`src/rtl/store_buffer_pkg.sv`:
```
// Shared types and constants for the store buffer: DM write-size encodings,
// default depth and the layout of one buffered store.
package store_buffer_pkg;

  // Project-wide default number of buffered stores.
  localparam int SB_DEPTH = 4;

  // Data-memory access sizes, matching the core's existing encodings.
  localparam logic [2:0] DM_w = 3'd0;
  localparam logic [2:0] DM_h = 3'd1;
  localparam logic [2:0] DM_b = 3'd2;

  // One posted write as held in the buffer.
  typedef struct packed {
    logic [31:0] addr;
    logic [31:0] wdata;
    logic [2:0]  op;
    logic [31:0] pc;
    logic [31:0] instr;
  } sb_entry_t;

  // Loads and buffered stores conflict when they touch the same 32-bit word.
  function automatic logic word_match(input logic [31:0] a, input logic [31:0] b);
    return a[31:2] == b[31:2];
  endfunction

endpackage

```
`src/rtl/store_buffer_if.sv`:
```
// Bus bundle between the MEM stage, the store buffer and the DM write port.
// The master side is the pipeline/memory environment, the slave side is the buffer.
interface store_buffer_if
  import store_buffer_pkg::*;
#(
  parameter int DEPTH = SB_DEPTH,
  parameter int CW    = $clog2(DEPTH + 1)
);

  logic          st_valid;
  logic [31:0]   st_addr;
  logic [31:0]   st_wdata;
  logic [2:0]    st_op;
  logic [31:0]   st_pc;
  logic [31:0]   st_instr;
  logic          st_ready;

  logic          ld_valid;
  logic [31:0]   ld_addr;
  logic          ld_stall;

  logic          dm_wr;
  logic [31:0]   dm_addr;
  logic [31:0]   dm_wd;
  logic [2:0]    dm_op;
  logic [31:0]   dm_pc;
  logic [31:0]   dm_instr;

  logic          sb_empty;
  logic [CW-1:0] sb_count;

  modport master (
    output st_valid, st_addr, st_wdata, st_op, st_pc, st_instr,
    output ld_valid, ld_addr,
    input  st_ready, ld_stall,
    input  dm_wr, dm_addr, dm_wd, dm_op, dm_pc, dm_instr,
    input  sb_empty, sb_count
  );

  modport slave (
    input  st_valid, st_addr, st_wdata, st_op, st_pc, st_instr,
    input  ld_valid, ld_addr,
    output st_ready, ld_stall,
    output dm_wr, dm_addr, dm_wd, dm_op, dm_pc, dm_instr,
    output sb_empty, sb_count
  );

endinterface

```
`src/rtl/store_buffer_sb_fifo.sv`:
```
// Circular in-order FIFO of buffered stores. Exposes the head entry plus a
// per-slot valid flag and address so the parent can run overlap comparators
// against every occupied slot.
module sb_fifo
  import store_buffer_pkg::*;
#(
  parameter int DEPTH = SB_DEPTH,
  parameter int CW    = $clog2(DEPTH + 1)
) (
  input  logic                   clk,
  input  logic                   reset,
  input  logic                   push_i,
  input  sb_entry_t              push_entry_i,
  input  logic                   pop_i,
  output sb_entry_t              head_o,
  output logic [CW-1:0]          count_o,
  output logic                   full_o,
  output logic                   empty_o,
  output logic [DEPTH-1:0]       vld_o,
  output logic [DEPTH-1:0][31:0] addr_o
);

  localparam int PW = $clog2(DEPTH);

  sb_entry_t        mem_q [DEPTH];
  logic [PW-1:0]    head_q, head_d;
  logic [PW-1:0]    tail_q, tail_d;
  logic [CW-1:0]    count_q, count_d;
  logic [DEPTH-1:0] vld_q, vld_d;
  logic             do_push, do_pop;

  assign full_o  = (count_q == CW'(DEPTH));
  assign empty_o = (count_q == '0);
  assign do_push = push_i && !full_o;
  assign do_pop  = pop_i && !empty_o;

  // Next pointers, occupancy and slot flags; DEPTH is a power of two so pointers wrap naturally.
  always_comb begin
    head_d  = head_q;
    tail_d  = tail_q;
    count_d = count_q;
    vld_d   = vld_q;
    if (do_pop) begin
      head_d        = head_q + 1'b1;
      vld_d[head_q] = 1'b0;
    end
    if (do_push) begin
      tail_d        = tail_q + 1'b1;
      vld_d[tail_q] = 1'b1;
    end
    case ({do_push, do_pop})
      2'b10:   count_d = count_q + 1'b1;
      2'b01:   count_d = count_q - 1'b1;
      default: count_d = count_q;
    endcase
  end

  // Control state; reset drops every buffered store.
  always_ff @(posedge clk or negedge reset) begin
    if (!reset) begin
      head_q  <= '0;
      tail_q  <= '0;
      count_q <= '0;
      vld_q   <= '0;
    end else begin
      head_q  <= head_d;
      tail_q  <= tail_d;
      count_q <= count_d;
      vld_q   <= vld_d;
    end
  end

  // Entry payload storage; contents are only observed through the valid flags.
  always_ff @(posedge clk) begin
    if (do_push) mem_q[tail_q] <= push_entry_i;
  end

  // Per-slot addresses for the overlap comparators.
  always_comb begin
    for (int i = 0; i < DEPTH; i++) addr_o[i] = mem_q[i].addr;
  end

  assign head_o  = mem_q[head_q];
  assign count_o = count_q;
  assign vld_o   = vld_q;

endmodule

```
`src/rtl/store_buffer.sv`:
```
// Posted-write buffer between the MEM stage and the data memory. Stores are
// accepted in one cycle, drained in order whenever the DM port is not taken by
// a load, and loads touching a buffered word stall until it has drained.
module store_buffer
  import store_buffer_pkg::*;
#(
  parameter int DEPTH = SB_DEPTH,
  parameter int CW    = $clog2(DEPTH + 1)
) (
  input  logic         clk,
  input  logic         reset,
  store_buffer_if.slave bus
);

  sb_entry_t              push_entry;
  sb_entry_t              head;
  logic                   push, pop, full, empty;
  logic [CW-1:0]          count;
  logic [DEPTH-1:0]       vld;
  logic [DEPTH-1:0][31:0] addrs;
  logic [DEPTH-1:0]       hit;
  logic                   stall;

  assign push_entry = '{addr:  bus.st_addr,  wdata: bus.st_wdata, op: bus.st_op,
                        pc:    bus.st_pc,    instr: bus.st_instr};
  assign push = bus.st_valid && !full;

  sb_fifo #(.DEPTH(DEPTH), .CW(CW)) u_fifo (
    .clk          (clk),
    .reset        (reset),
    .push_i       (push),
    .push_entry_i (push_entry),
    .pop_i        (pop),
    .head_o       (head),
    .count_o      (count),
    .full_o       (full),
    .empty_o      (empty),
    .vld_o        (vld),
    .addr_o       (addrs)
  );

  // Word-granular overlap check of the current load against every buffered store.
  always_comb begin
    hit = '0;
    for (int i = 0; i < DEPTH; i++) hit[i] = vld[i] && word_match(addrs[i], bus.ld_addr);
  end

  assign stall = bus.ld_valid && (|hit);

  // The DM port is free when no load uses it, or when the load is stalled anyway.
  assign pop = !empty && (!bus.ld_valid || stall);

  assign bus.st_ready = !full;
  assign bus.ld_stall = stall;
  assign bus.dm_wr    = pop;
  assign bus.dm_addr  = empty ? 32'd0 : head.addr;
  assign bus.dm_wd    = empty ? 32'd0 : head.wdata;
  assign bus.dm_op    = empty ? 3'd0  : head.op;
  assign bus.dm_pc    = empty ? 32'd0 : head.pc;
  assign bus.dm_instr = empty ? 32'd0 : head.instr;
  assign bus.sb_empty = empty;
  assign bus.sb_count = count;

endmodule
```
`src/flat_wrapper.sv`:
```
// flat-port wrapper written by rule: the top's interface ports become plain ports
module store_buffer_flat import store_buffer_pkg::*;
#(
  parameter int DEPTH = SB_DEPTH,
  parameter int CW    = $clog2(DEPTH + 1)
)
  (clk, reset, bus_st_valid, bus_st_addr, bus_st_wdata, bus_st_op, bus_st_pc, bus_st_instr, bus_ld_valid, bus_ld_addr, bus_st_ready, bus_ld_stall, bus_dm_wr, bus_dm_addr, bus_dm_wd, bus_dm_op, bus_dm_pc, bus_dm_instr, bus_sb_empty, bus_sb_count);
  store_buffer_if #(.DEPTH(DEPTH), .CW(CW)) bus_i ();
  input  logic clk;
  input  logic reset;
  input wire logic [$bits(bus_i.st_valid)-1:0] bus_st_valid;
  input wire logic [$bits(bus_i.st_addr)-1:0] bus_st_addr;
  input wire logic [$bits(bus_i.st_wdata)-1:0] bus_st_wdata;
  input wire logic [$bits(bus_i.st_op)-1:0] bus_st_op;
  input wire logic [$bits(bus_i.st_pc)-1:0] bus_st_pc;
  input wire logic [$bits(bus_i.st_instr)-1:0] bus_st_instr;
  input wire logic [$bits(bus_i.ld_valid)-1:0] bus_ld_valid;
  input wire logic [$bits(bus_i.ld_addr)-1:0] bus_ld_addr;
  output wire logic [$bits(bus_i.st_ready)-1:0] bus_st_ready;
  output wire logic [$bits(bus_i.ld_stall)-1:0] bus_ld_stall;
  output wire logic [$bits(bus_i.dm_wr)-1:0] bus_dm_wr;
  output wire logic [$bits(bus_i.dm_addr)-1:0] bus_dm_addr;
  output wire logic [$bits(bus_i.dm_wd)-1:0] bus_dm_wd;
  output wire logic [$bits(bus_i.dm_op)-1:0] bus_dm_op;
  output wire logic [$bits(bus_i.dm_pc)-1:0] bus_dm_pc;
  output wire logic [$bits(bus_i.dm_instr)-1:0] bus_dm_instr;
  output wire logic [$bits(bus_i.sb_empty)-1:0] bus_sb_empty;
  output wire logic [$bits(bus_i.sb_count)-1:0] bus_sb_count;
  assign bus_i.st_valid = bus_st_valid;
  assign bus_i.st_addr = bus_st_addr;
  assign bus_i.st_wdata = bus_st_wdata;
  assign bus_i.st_op = bus_st_op;
  assign bus_i.st_pc = bus_st_pc;
  assign bus_i.st_instr = bus_st_instr;
  assign bus_i.ld_valid = bus_ld_valid;
  assign bus_i.ld_addr = bus_ld_addr;
  assign bus_st_ready = bus_i.st_ready;
  assign bus_ld_stall = bus_i.ld_stall;
  assign bus_dm_wr = bus_i.dm_wr;
  assign bus_dm_addr = bus_i.dm_addr;
  assign bus_dm_wd = bus_i.dm_wd;
  assign bus_dm_op = bus_i.dm_op;
  assign bus_dm_pc = bus_i.dm_pc;
  assign bus_dm_instr = bus_i.dm_instr;
  assign bus_sb_empty = bus_i.sb_empty;
  assign bus_sb_count = bus_i.sb_count;
  store_buffer #(.DEPTH(DEPTH), .CW(CW)) u_core (.clk(clk), .reset(reset), .bus(bus_i));
endmodule
```
`config.mk`:
```
export PLATFORM = asap7
export DESIGN_NAME = store_buffer_flat
export DESIGN_NICKNAME = d
export VERILOG_FILES = /design/src/rtl/store_buffer_pkg.sv /design/src/rtl/store_buffer_if.sv /design/src/rtl/store_buffer_sb_fifo.sv /design/src/rtl/store_buffer.sv /design/src/flat_wrapper.sv
export SDC_FILE = /design/constraint.sdc
export NUM_CORES = 1
export LEC_CHECK = 0
export ABC_AREA = 0
export BUFFER_PORTS_ARGS = -buffer_cell BUFx2_ASAP7_75t_R
export CAP_MARGIN = 20
export CORE_MARGIN = 1
export CORE_UTILIZATION = 55
export CORNER = WC
export CTS_CLUSTER_SIZE = 12
export DETAILED_ROUTE_END_ITERATION = 7
export PLACE_DENSITY = 0.75
export RECOVER_POWER = 25
export SYNTH_ARGS = -nofsm -noshare
export SYNTH_HDL_FRONTEND = slang
export SYNTH_SLANG_ARGS = --single-unit
```
`constraint.sdc`:
```
# times in ps, capacitances in fF
create_clock -name clk -period 1670 [get_ports clk]
set_input_delay 501 -clock clk [delete_from_list [all_inputs] [get_ports clk]]
set_output_delay 501 -clock clk [all_outputs]
set_load 1 [all_outputs]
```
* Word-level counts from Yosys, hierarchy flattened
Memory sizes are Yosys's and may differ from the RTL's.
Cells that the tools add are included.
** Storage, ports and cells
- Register bits after elaboration :: 11
- Latch bits :: 0
- Memory bits (writable) :: 524
- ROM bits :: 0
- Bits of input ports :: 167
- Output and inout port bits :: 138
- Logic and storage cells :: 55
- Memories :: 1
** Cells by class
- Add/subtract/negate cells :: 4
- $mul :: 0
- Divide/modulo/power cells :: 0
- $lt $le $gt $ge :: 4
- Eq/ne operators :: 7
- Shift operators :: 0
- Multiplexer cells :: 14
- Bitwise gates (word level) :: 3
- Reduce and logical (&&, ||, !) cells :: 18
** Memories
- u_core.u_fifo.mem_q :: words 4, width 131, read ports 5, clocked after Yosys merged registers in 0, wr ports 1, line store_buffer_sb_fifo.sv:25 : sb_entry_t mem_q [DEPTH];
** Operators with widths (number)
- $mux W32 :: 4
- $eq A30 B30 Y1 :: 4
- $logic_and A1 B1 Y1 :: 11
- $mux W4 :: 2
- $lt A2 B3 Y1 const B :: 2
- $pmux W3 S2 :: 1
- $add A2 B1 Y2 const B :: 2
- $and A4 B4 Y4 :: 1
- $demux W1 S2 :: 2
- $ge A2 B1 Y1 const B :: 2
- $mux W1 :: 4
- $not A4 Y4 :: 1
- $or A4 B4 Y4 :: 1
- $reduce_or A4 Y1 :: 1
- $add A3 B1 Y3 const B :: 1
- $eq A3 B3 Y1 const B :: 1
- $logic_not A1 Y1 :: 3
- $logic_not A3 Y1 :: 1
- $mux W3 :: 1
- $sub A3 B1 Y3 const B :: 1
- $eq A2 B1 Y1 const B :: 1
- $eq A2 B2 Y1 const B :: 1
- $reduce_bool A2 Y1 :: 1
- $logic_or A1 B1 Y1 :: 1

* Depth between registers and ports, before layout
Gate-level depths: netlist (run 1).
- Depth after elaboration :: 10
- Gate-level depth with buffers :: 10
- Mapped depth without buffers :: 8

* Cells and area by module
From an unflattened synthesis (run 1), not the netlist that was laid out.
** Unflattened totals
- Cells, all modules :: 3230
- Area total of the unflattened synthesis :: 397.538 um^2
** By module, submodules not included
- sb_fifo :: times used 1, cells an instance 2871, area an instance 359.120 um^2
- store_buffer :: times used 1, cells an instance 359, area an instance 38.418 um^2

* Worst setup path before layout (run 1)
No wires, ideal clock.
- Path type :: in2out
- Start point :: input bus_ld_addr[6]
- End point :: output bus_dm_wr
- Arrival time :: 858.6 ps
- Required time :: 1169.0 ps
- Slack :: 310.4 ps
- Cell stages on the path :: 8
- Path buffers :: 2
- Cell sequence :: BUFx2 OAI22x1 OR4x1 OR5x1 OR4x1 OAI22x1 OA31x2 BUFx6f
** Between the ends
- Cells in the longest elaborated chain, start to end :: 6
- Elaborated cells on any way between the ends :: 12
** Ends and longest elaborated chain
- start, declared :: line flat_wrapper.sv:18 : input wire logic [$bits(bus_i.ld_addr)-1:0] bus_ld_addr;
- $eq A30 B30 Y1 :: line store_buffer_pkg.sv:24 : return a[31:2] == b[31:2];
- $logic_and A1 B1 Y1 :: line store_buffer.sv:45 : for (int i = 0; i < DEPTH; i++) hit[i] = vld[i] && word_match(addrs[i], bus.ld_addr);
- $reduce_or A4 Y1 * :: line store_buffer.sv:48 : assign stall = bus.ld_valid && (|hit);
- $logic_and A1 B1 Y1 * :: line store_buffer.sv:48
- $logic_or A1 B1 Y1 * :: line store_buffer.sv:51 : assign pop = !empty && (!bus.ld_valid || stall);
- $logic_and A1 B1 Y1 * :: line store_buffer.sv:51
- end, declared :: line flat_wrapper.sv:21 : output wire logic [$bits(bus_i.dm_wr)-1:0] bus_dm_wr;
Mark *: on every way between the ends. The rest lies on a longest branch, timed or not.

* Final worst setup path (run 1)
- Start point :: input bus_ld_addr[10]
- End point :: output bus_dm_wr
Same word-level chain as after synthesis.

==> flow_summary.yaml, run 1 <==
status:
  status: "finished with violations"
  violations: "max-slew violations"
cells_and_area:
  drive_gt1_share_pct: 36.16
  num-fill-cells: 3475
  nets: 3297
  diodes: 0
  post-route-cell-area_um2: 404.5
  area_growth_pct: 8.752
  utilization_pct: 60.09
  final_cells: 3377
synth:
  synthArstFlopShare_pct: 2.056
  yosys-top-cells-area: "DFFHQNx1, AO21x1, OA211x2, NOR2x1, NAND2x1"
  yosysMostFrequentCell: "AO21x1"
  synthCells: 2959
  syn_avg_cell_area_um2: 0.1257
  synth_commonest_cells: "AO21x1, DFFHQNx1, INVx1"
  synth_cell_type_count: 32
  seq_area_frac_synth_pct: 42.20
  yosysTopAreaCellShare_pct: 41.08
  ys.warnings.count: 1
  netlist_area_um2: 372.0
  synth_ff_type: "DFFHQNx1"
  synth-seq-cells: 535
  yosysTopAreaCell: "DFFHQNx1"
clock_tree:
  postCtsHoldBufs: 0
  post_cts_resized: 0
  cts_buffer_depth: 3
  cts_tree: "done"
  clk_latency_ps: 149
  cts_buffers: 50
  cts_setup_buffers: 0
  cts-root-buf: "BUFx8"
  cts.sinks: 535
  cts-htree-levels: 2
  cts.clk_slew.worst_paths_ps: 18
power_and_ir_drop:
  clkPwrFrac_pct: 15.0
  intPower_mw: 1.213
  finalPower_mw: 1.825
  leakage_nw: 4758
  switching_share_pct: 33.28
  p_comb_share_pct: 47.3
  switchingPower_mw: 0.6075
  pwr-share-seq_pct: 37.7
  ir_drop_mv: 1.697
  p_per_area_nw_per_um2: 4512
critical_path:
  arrival_ps: 972
  reg2reg_from: "u_core.u_fifo.count_o[0]$_DFFE_PN0P_"
  worst_path_most_repeated_cell: "OR4x1"
  worstRegToRegCells: 8
  max_stage_delay_ps: 85
  startpoint_type: "input port"
  cp-end-kind: "output pin"
  endpoint: "bus_dm_wr"
  required_ps: 1169
  cp_top_family: "simple AND/OR/NAND/NOR gates"
  worst-r2r-setup-slack_ps: 748
  startpoint: "bus_ld_addr[10]"
  r2r-end: "u_core.u_fifo.mem_q[0][54]$_DFFE_PP_"
  crit_buf_inv: 2
  worstPathCellList: "BUFx2, XNOR2x2, OR4x1, OR4x1, OR4x1, OAI22x1, OA31x2, BUFx2"
  crit_type: "input port to output pin"
  slowest_stage: "OA31x2"
  cp.depth: 8
  worstPathMaxFanout: 8
global_route:
  grt_max_degree: 98
  grt_pass1_vias: 24830
  overflow: 0
  grt_first_pass_wirelength_um: 13270
  track_usage_pct: 12.99
die:
  ioPinCount: 305
  num_rows: 96
  start_util_pct: 55.25
  core_area_um2: 673.2
  die-width_um: 28.01
  die_y_um: 28.01
  dieArea_um2: 784.3
job:
  cap_violations: 0
drt:
  drtPass1Iterations: 4
  viasPerCell: 7.874
  postRouteAntennaNets: 0
  m3_length_um: 4097
  via_count: 26590
  routed_wl_um: 8736
  wire_per_inst_um: 2.587
  drc: 0
  drtIter0Drc: 616
  wl_m4_um: 1045
  m2Wirelength_um: 3207
timing:
  drv_slew: 383
  hold_viol_final: 0
  slew_headroom_pct: -55.74
  fin_skew_ps: 17.23
  fmaxAchievable_mhz: 678.8
  fin_crit_sh_pct: 88.21
  tns_ps: 0
  worst_pin_slew_ps: 498.4
  layout_min_cycle_time_ps: 1473
  fin_ws_ps: 196.8
  rsz0062_at_grt: "false"
  hold_ws_ps: 92.05
  setup_violations: 0
placement:
  gp_congestion: 0.6380
  pre_cts_slack_ps: 207.2
  dp_hpwl_um: 5560
  io_buffers: 302
  dp_cells: 3319
  placed_area_um2: 388.2
hold_path:
  worstHoldPathType: "flip-flop to flip-flop"
  hold_depth: 1
==> cell usage in the layout, fill, tap and decap left out, types with 5 or more instances in the layout <==
cell	count
NOR2x1	271
INVx1	282
DFFHQNx1	524
TIEHIx1	11
AND2x2	265
OR3x1	7
AO22x1	18
OR4x1	29
OA211x2	264
BUFx6f	5
BUFx16f	45
NAND2x1	269
BUFx3	5
BUFx5	8
BUFx2	321
AO221x1	7
BUFx8	5
OAI22x1	19
AND3x1	8
XNOR2x2	66
OAI21x1	5
DFFASRHQNx1	11
AO21x1	532
OA21x2	136
==> worst min path at each step <==
stage	start	endpoint	slack (ps)
finish	u_core.u_fifo.vld_o[2]$_DFF_PN0_	u_core.u_fifo.vld_o[2]$_DFF_PN0_	92
global route	u_core.u_fifo.vld_o[2]$_DFF_PN0_	u_core.u_fifo.vld_o[2]$_DFF_PN0_	95
CTS	u_core.u_fifo.vld_o[2]$_DFF_PN0_	u_core.u_fifo.vld_o[2]$_DFF_PN0_	92
detailed placement	u_core.u_fifo.vld_o[2]$_DFF_PN0_	u_core.u_fifo.vld_o[2]$_DFF_PN0_	92
global placement	u_core.u_fifo.vld_o[2]$_DFF_PN0_	u_core.u_fifo.vld_o[2]$_DFF_PN0_	96
floorplan	u_core.u_fifo.vld_o[2]$_DFF_PN0_	u_core.u_fifo.vld_o[2]$_DFF_PN0_	77
==> power groups by stage <==
stage | registers, mW | logic [mW] | clock network [mW]
floorplan | 0.677 | 0.702 | 0
global placement | 0.694 | 0.843 | 0
detailed placement | 0.696 | 0.855 | 0
CTS | 0.688 | 0.860 | 0.274
global route | 0.696 | 0.906 | 0.284
finish | 0.689 | 0.864 | 0.273
==> registers in the layout (all words and copies together) (netlist names) <==
name	flops
u_core.u_fifo.count_o	3
u_core.u_fifo.head_q	2
u_core.u_fifo.tail_q	2
u_core.u_fifo.mem_q	524
u_core.u_fifo.vld_o	4
==> cells by family after synthesis <==
kind of cell,synth area share [%]
AO/OA/AOI/OAI,26.48
XOR/XNOR,3.034
buffers and inverters,7.878
flip-flops,42.20
other,0.01176
AND/OR/NAND/NOR,20.40
==> final cells by class <==
type / count / area (um^2) / share of cell area, %
flip-flops and latches: 535 / 157.0 / 38.80
tie cells: 11 / 0.4811 / 0.1189
well taps: 241 / 7.028 / 1.737
clock buffers: 55 / 16.04 / 3.965
clock inverters: 3 / 0.6707 / 0.1658
repair buffers: 335 / 25.21 / 6.232
multi-input cells: 1913 / 185.7 / 45.89
inverters: 284 / 12.48 / 3.085
==> per-layer routing <==
layer  track usage (%)  share of wire [%]  up-vias
M1                   -                  -    10090
M2               30.35                 37    14390
M3               25.69                 47     1795
M4               3.885                 12      311
M5               3.636                4.4        2
M6                   0              0.011        0
M7                   0                  0        -
Note: power is estimated with default switching activity, not from simulation.
==> run 2: changes to the inputs <==
--- a/config.mk
+++ b/config.mk
@@ -5,7 +5,7 @@
 export SDC_FILE = /design/constraint.sdc
 export NUM_CORES = 1
 export LEC_CHECK = 0
-export ABC_AREA = 0
+export ABC_AREA = 1
 export BUFFER_PORTS_ARGS = -buffer_cell BUFx2_ASAP7_75t_R
 export CAP_MARGIN = 20
 export CORE_MARGIN = 1
==> run 2 against run 1 <==
Net effect:
- sequential share of layout area down 2.8 points
- the flow still finishes with violations (max-slew violations)
- first-iteration DRC count down 35%
- synthesized cell count grew 17%
- critical path depth up 5
==> flow_summary.yaml, run 2 <==
die:
  die_y_um: 29.27
  die-width_um: 29.27
  dieArea_um2: 856.7
  num_rows: 100
  start_util_pct: 55.66
  core_area_um2: 734.8
  ioPinCount: 305
job:
  cap_violations: 0
timing:
  setup_violations: 0
  fin_skew_ps: 17.45
  fin_ws_ps: 185.3
  fin_crit_sh_pct: 88.90
  hold_viol_final: 0
  fmaxAchievable_mhz: 673.5
  worst_pin_slew_ps: 514.8
  layout_min_cycle_time_ps: 1485
  tns_ps: 0
  rsz0062_at_grt: "false"
  drv_slew: 384
  slew_headroom_pct: -60.88
cells_and_area:
  largest_reg_flops: 524
  final_cell_mix: "NOR2x1, INVx1, AO21x1"
  multiInputGateArea_um2: 203.7
  area_growth_pct: 6.695
  layout_commonest_cell: "NOR2x1"
  seqCellArea_um2: 157.0
  diodes: 0
  nets: 3766
  drive_gt1_share_pct: 16.99
  regMostFlops: "u_core.u_fifo.mem_q"
  num-fill-cells: 4097
critical_path:
  startpoint_type: "input port"
  slowest_stage: "AOI21x1"
  worstPathCellList: "BUFx2, NAND2x1, INVx1, NOR2x1, NAND2x1, NOR2x1, NAND2x1, NOR2x2, NAND2x2, NAND2x2, NOR2x2, AOI21x1, BUFx2"
  arrival_ps: 984
  cp-end-kind: "output pin"
  worstPathMaxFanout: 14
  max_stage_delay_ps: 85
  required_ps: 1169
  crit_type: "input port to output pin"
  worst_path_most_repeated_cell: "NAND2x1"
synth:
  synth-seq-cells: 535
  yosysMostFrequentCell: "NOR2x1"
  syn_avg_cell_area_um2: 0.1183
  yosysTopAreaCellShare_pct: 37.36
  synthCells: 3458
  netlist_area_um2: 409.0
  seq_area_frac_synth_pct: 38.38
  ys.warnings.count: 1
  yosysTopAreaCell: "DFFHQNx1"
  synth_commonest_cells: "NOR2x1, INVx1, AO21x1"
  synthArstFlopShare_pct: 2.056
  synth_ff_type: "DFFHQNx1"
  yosys-top-cells-area: "DFFHQNx1, NOR2x1, AO21x1, AO22x1, INVx1"
  synth_cell_type_count: 31
global_route:
  grt_first_pass_wirelength_um: 13310
  overflow: 0
  grt_max_degree: 117
  grt_pass1_vias: 24530
  track_usage_pct: 12.11
hold_path:
  worstHoldPathType: "flip-flop to flip-flop"
placement:
  io_buffers: 302
  dp_hpwl_um: 6007
  pre_cts_slack_ps: 189.5
  gp_congestion: 0.5999
drt:
  via_count: 27310
  wire_per_inst_um: 2.287
  postRouteAntennaNets: 0
  drtIter0Drc: 400
  drtPass1Iterations: 4
  drc: 0
  routed_wl_um: 8813
  viasPerCell: 7.085
clock_tree:
  cts_setup_buffers: 0
  cts-root-buf: "BUFx8"
  cts_buffers: 50
  cts_tree: "done"
  cts_buffer_depth: 3
  post_cts_resized: 0
  postCtsHoldBufs: 0
  clk_latency_ps: 143
  cts.sinks: 535
  cts.clk_slew.worst_paths_ps: 18
  cts-htree-levels: 2
power_and_ir_drop:
  ir_drop_mv: 2.058
  leakage_nw: 4625
  p_per_area_nw_per_um2: 4303
  finalPower_mw: 1.877
status:
  status: "finished with violations"
  violations: "max-slew violations"
-- run 2: cell types whose count changed in the layout (fill, tap and decap cells not counted), sizes merged, moves of 54 or more --
cell | before | now
AND2 | 266 | 22
AO22 | 19 | 262
INV | 286 | 605
NAND2 | 269 | 188
NOR2 | 271 | 769
OA211 | 264 | 0
OAI21 | 5 | 59
XNOR2 | 70 | 3
-- run 2: power by group --
part           switching (mW)  internal, mW  total (mW)
Sequential              0.148         0.590       0.740
Clock                   0.109         0.160       0.269
Combinational           0.408         0.458       0.869
-- run 2: cell type report --
| type | instances | area share [%] |
|---|---|---|
| Clock buffer | 55 | 3.675 |
| Clock inverter | 1 | 0.08687 |
| Inverter | 605 | 6.081 |
| Multi-Input combinational cell | 2064 | 46.69 |
| Sequential cell | 535 | 35.97 |
| Tap cell | 251 | 1.677 |
| Tie cell | 11 | 0.1103 |
| Timing Repair Buffer | 332 | 5.710 |
-- run 2: cell families after synthesis --
group,count (synthesis),share of synthesized area [%]
flip-flops,535,38.38
buffers and inverters,858,11.78
AND/OR/NAND/NOR,1000,22.06
AO/OA/AOI/OAI,1023,26.16
XOR/XNOR,41,1.608
other,1,0.01069
-- run 2: final timing paths --
check,start,end,slack (ps),cells after the start
hold / removal,u_core.u_fifo.mem_q[3][46]$_DFFE_PP_,u_core.u_fifo.mem_q[3][46]$_DFFE_PP_,107,2
min in group asynchronous,reset,u_core.u_fifo.count_o[0]$_DFFE_PN0P_,363,1
setup / recovery,bus_ld_addr[29],bus_dm_wr,185,13
max in group asynchronous,reset,u_core.u_fifo.vld_o[1]$_DFF_PN0_,1270,1
hold reg to reg,u_core.u_fifo.mem_q[3][46]$_DFFE_PP_,u_core.u_fifo.mem_q[3][46]$_DFFE_PP_,107,2
setup reg to reg,u_core.u_fifo.count_o[0]$_DFFE_PN0P_,u_core.u_fifo.mem_q[0][10]$_DFFE_PP_,755,8
-- run 2: critical path: cells and delay by family --
kind | cells | cell delay (ps)
compound gates | 1 | 85
buf+inv | 3 | 153
simple gates | 9 | 228
-- run 2: metal layers --
| layer | part of all wire, % | wire length [um] | vias up | track usage (%) |
|---|---|---|---|---|
| M1 | - | - | 11130 | - |
| M2 | 37 | 3267 | 14400 | 27.26 |
| M3 | 47 | 4162 | 1452 | 24.41 |
| M4 | 11 | 939 | 322 | 3.764 |
| M5 | 5.0 | 442 | 4 | 3.798 |
| M6 | 0.011 | 1 | 0 | 0 |
| M7 | 0 | 0 | - | 0 |
-- run 2: per-stage QoR --
step | hold WS (ps) | util, % | cell area, um^2 | cells
finish | 106.6 | 59.38 | 436.4 | 3854
global route | 108.2 | 59.38 | 436.4 | 3854
CTS | 107.3 | 59.45 | 436.8 | 3854
detailed placement | 106.1 | 57.21 | 420.4 | 3798
global placement | 106.1 | 57.21 | 420.4 | 3798
floorplan | 98.28 | - | 409.4 | 3468
==> run 3: changes to the inputs <==
==> constraint.sdc (replaced) <==
# times in ps, capacitances in fF
create_clock -name clk -period 1920 [get_ports clk]
set_input_delay 576 -clock clk [delete_from_list [all_inputs] [get_ports clk]]
set_output_delay 576 -clock clk [all_outputs]
set_load 1 [all_outputs]
==> run 3 against run 2 <==
Net effect:
- the flow still finishes with violations (max-slew violations)
- clock power is 11% lower
- clock-buffer cell count is 1 lower
- final area is 0.14% higher
- power is 13% lower
- setup slack better by 100 ps
- critical path depth stayed put
- core utilization is 0.081 points higher
- sequential share of layout area hardly changed
- combinational power is 13% lower
- worst hold slack better by 0.16 ps
- flip-flop and latch count stayed put
- largest cell class unchanged
- largest power group unchanged
- highest routed layer is now M7
==> flow_summary.yaml, run 3 (same netlist as run 2, synthesis figures left out) <==
die:
  die-width_um: 29.27
  ioPinCount: 305
  start_util_pct: 55.66
  dieArea_um2: 856.7
  die_y_um: 29.27
  num_rows: 100
  core_area_um2: 734.8
drt:
  postRouteAntennaNets: 0
  drtIter0Drc: 487
  drtPass1Iterations: 4
  viasPerCell: 7.058
  wire_per_inst_um: 2.305
  routed_wl_um: 8885
  via_count: 27200
  drc: 0
status:
  status: "finished with violations"
  violations: "max-slew violations"
global_route:
  track_usage_pct: 12.19
  grt_max_degree: 110
  grt_pass1_vias: 24540
  overflow: 0
  grt_first_pass_wirelength_um: 13400
timing:
  drv_slew: 436
  fin_crit_sh_pct: 85.01
  rsz0062_at_grt: "false"
  fmaxAchievable_mhz: 612.7
  fin_skew_ps: 19.05
  setup_violations: 0
  worst_pin_slew_ps: 570.5
  fin_ws_ps: 287.8
  layout_min_cycle_time_ps: 1632
  slew_headroom_pct: -78.29
  hold_viol_final: 0
  tns_ps: 0
power_and_ir_drop:
  p_per_area_nw_per_um2: 3756
  leakage_nw: 4632
  switchingPower_mw: 0.5829
  switching_share_pct: 35.52
  pwr-share-seq_pct: 39.2
  ir_drop_mv: 1.884
  intPower_mw: 1.054
  finalPower_mw: 1.641
  p_comb_share_pct: 46.2
  clkPwrFrac_pct: 14.6
cells_and_area:
  diodes: 0
  layout_commonest_cell: "NOR2x1"
  final_cell_mix: "NOR2x1, INVx1, AO21x1"
  regMostFlops: "u_core.u_fifo.mem_q"
  nets: 3765
  multiInputGateArea_um2: 203.7
  num-fill-cells: 4072
  post-route-cell-area_um2: 437.0
  utilization_pct: 59.46
  drive_gt1_share_pct: 16.99
  area_growth_pct: 6.841
  largest_reg_flops: 524
  seqCellArea_um2: 157.0
critical_path:
  required_ps: 1344
  max_stage_delay_ps: 85
  worstPathMaxFanout: 14
  startpoint_type: "input port"
  worst_path_most_repeated_cell: "NAND2x1"
  crit_type: "input port to output pin"
  worstPathCellList: "BUFx2, NAND2x1, INVx1, NOR2x1, NAND2x1, NOR2x1, NAND2x1, NOR2x2, NAND2x2, NAND2x2, NOR2x2, AOI21x1, BUFx2"
  cp-end-kind: "output pin"
  arrival_ps: 1056
  slowest_stage: "AOI21x1"
placement:
  io_buffers: 302
  placed_area_um2: 420.3
  pre_cts_slack_ps: 287.4
  gp_congestion: 0.6035
  dp_hpwl_um: 5996
clock_tree:
  postCtsHoldBufs: 0
  cts_setup_buffers: 0
  post_cts_resized: 0
  cts_tree: "done"
  clk_latency_ps: 148
  cts.clk_slew.worst_paths_ps: 18
  cts_buffer_depth: 3
  cts_buffers: 50
  cts-root-buf: "BUFx8"
  cts.sinks: 535
  cts-htree-levels: 2
job:
  cap_violations: 0
hold_path:
  worstHoldPathType: "flip-flop to flip-flop"
==> run 3: power groups by stage <==
| stage | Combinational (mW) | Sequential, mW | Clock (mW) |
|---|---|---|---|
| floorplan | 0.642 | 0.617 | 0 |
| global placement | 0.748 | 0.649 | 0 |
| detailed placement | 0.753 | 0.650 | 0 |
| CTS | 0.757 | 0.643 | 0.242 |
| global route | 0.801 | 0.652 | 0.251 |
| finish | 0.758 | 0.643 | 0.240 |
==> run 3: worst paths after layout <==
check                      cells after the start                                 start                                    end  slack [ps]
max                                           13                       bus_ld_addr[29]                              bus_dm_wr         288
min                                            2  u_core.u_fifo.mem_q[2][63]$_DFFE_PP_   u_core.u_fifo.mem_q[2][63]$_DFFE_PP_         107
max reg2reg                                    8  u_core.u_fifo.count_o[0]$_DFFE_PN0P_  u_core.u_fifo.mem_q[1][106]$_DFFE_PP_         944
min reg2reg                                    2  u_core.u_fifo.mem_q[2][63]$_DFFE_PP_   u_core.u_fifo.mem_q[2][63]$_DFFE_PP_         107
max in group asynchronous                      1                                 reset       u_core.u_fifo.vld_o[2]$_DFF_PN0_        1448
min in group asynchronous                      1                                 reset   u_core.u_fifo.count_o[0]$_DFFE_PN0P_         432
==> run 3: layout make-up <==
class | count | share of cell area (%)
well taps | 251 | 1.675
inverters | 605 | 6.073
clock inverters | 3 | 0.2603
clock buffers | 54 | 3.654
multi-input cells | 2064 | 46.62
repair buffers | 331 | 5.682
flip-flops and latches | 535 | 35.92
tie cells | 11 | 0.1101
==> run 3: per-layer routing <==
metal | track usage [%] | vias to the layer above | wire length (um)
M1 | - | 11130 | -
M2 | 27.14 | 14380 | 3246
M3 | 24.93 | 1391 | 4242
M4 | 3.635 | 297 | 944
M5 | 3.830 | 2 | 448
M6 | 0 | 2 | 0
M7 | 0 | - | 2
==> run 3: per-stage QoR <==
stage	std cells	hold WS [ps]
after floorplan	3468	98.28
after global placement	3797	106.0
after detailed placement	3797	106.1
after CTS	3854	107.2
after global routing	3854	107.6
final	3854	106.7
==> run 3: worst max-delay path: cells and delay by family <==
family                 cells  cell delay [ps]
AOI/OAI and AO/OA          1               85
buffers and inverters      3              156
and+or+nand+nor            9              225
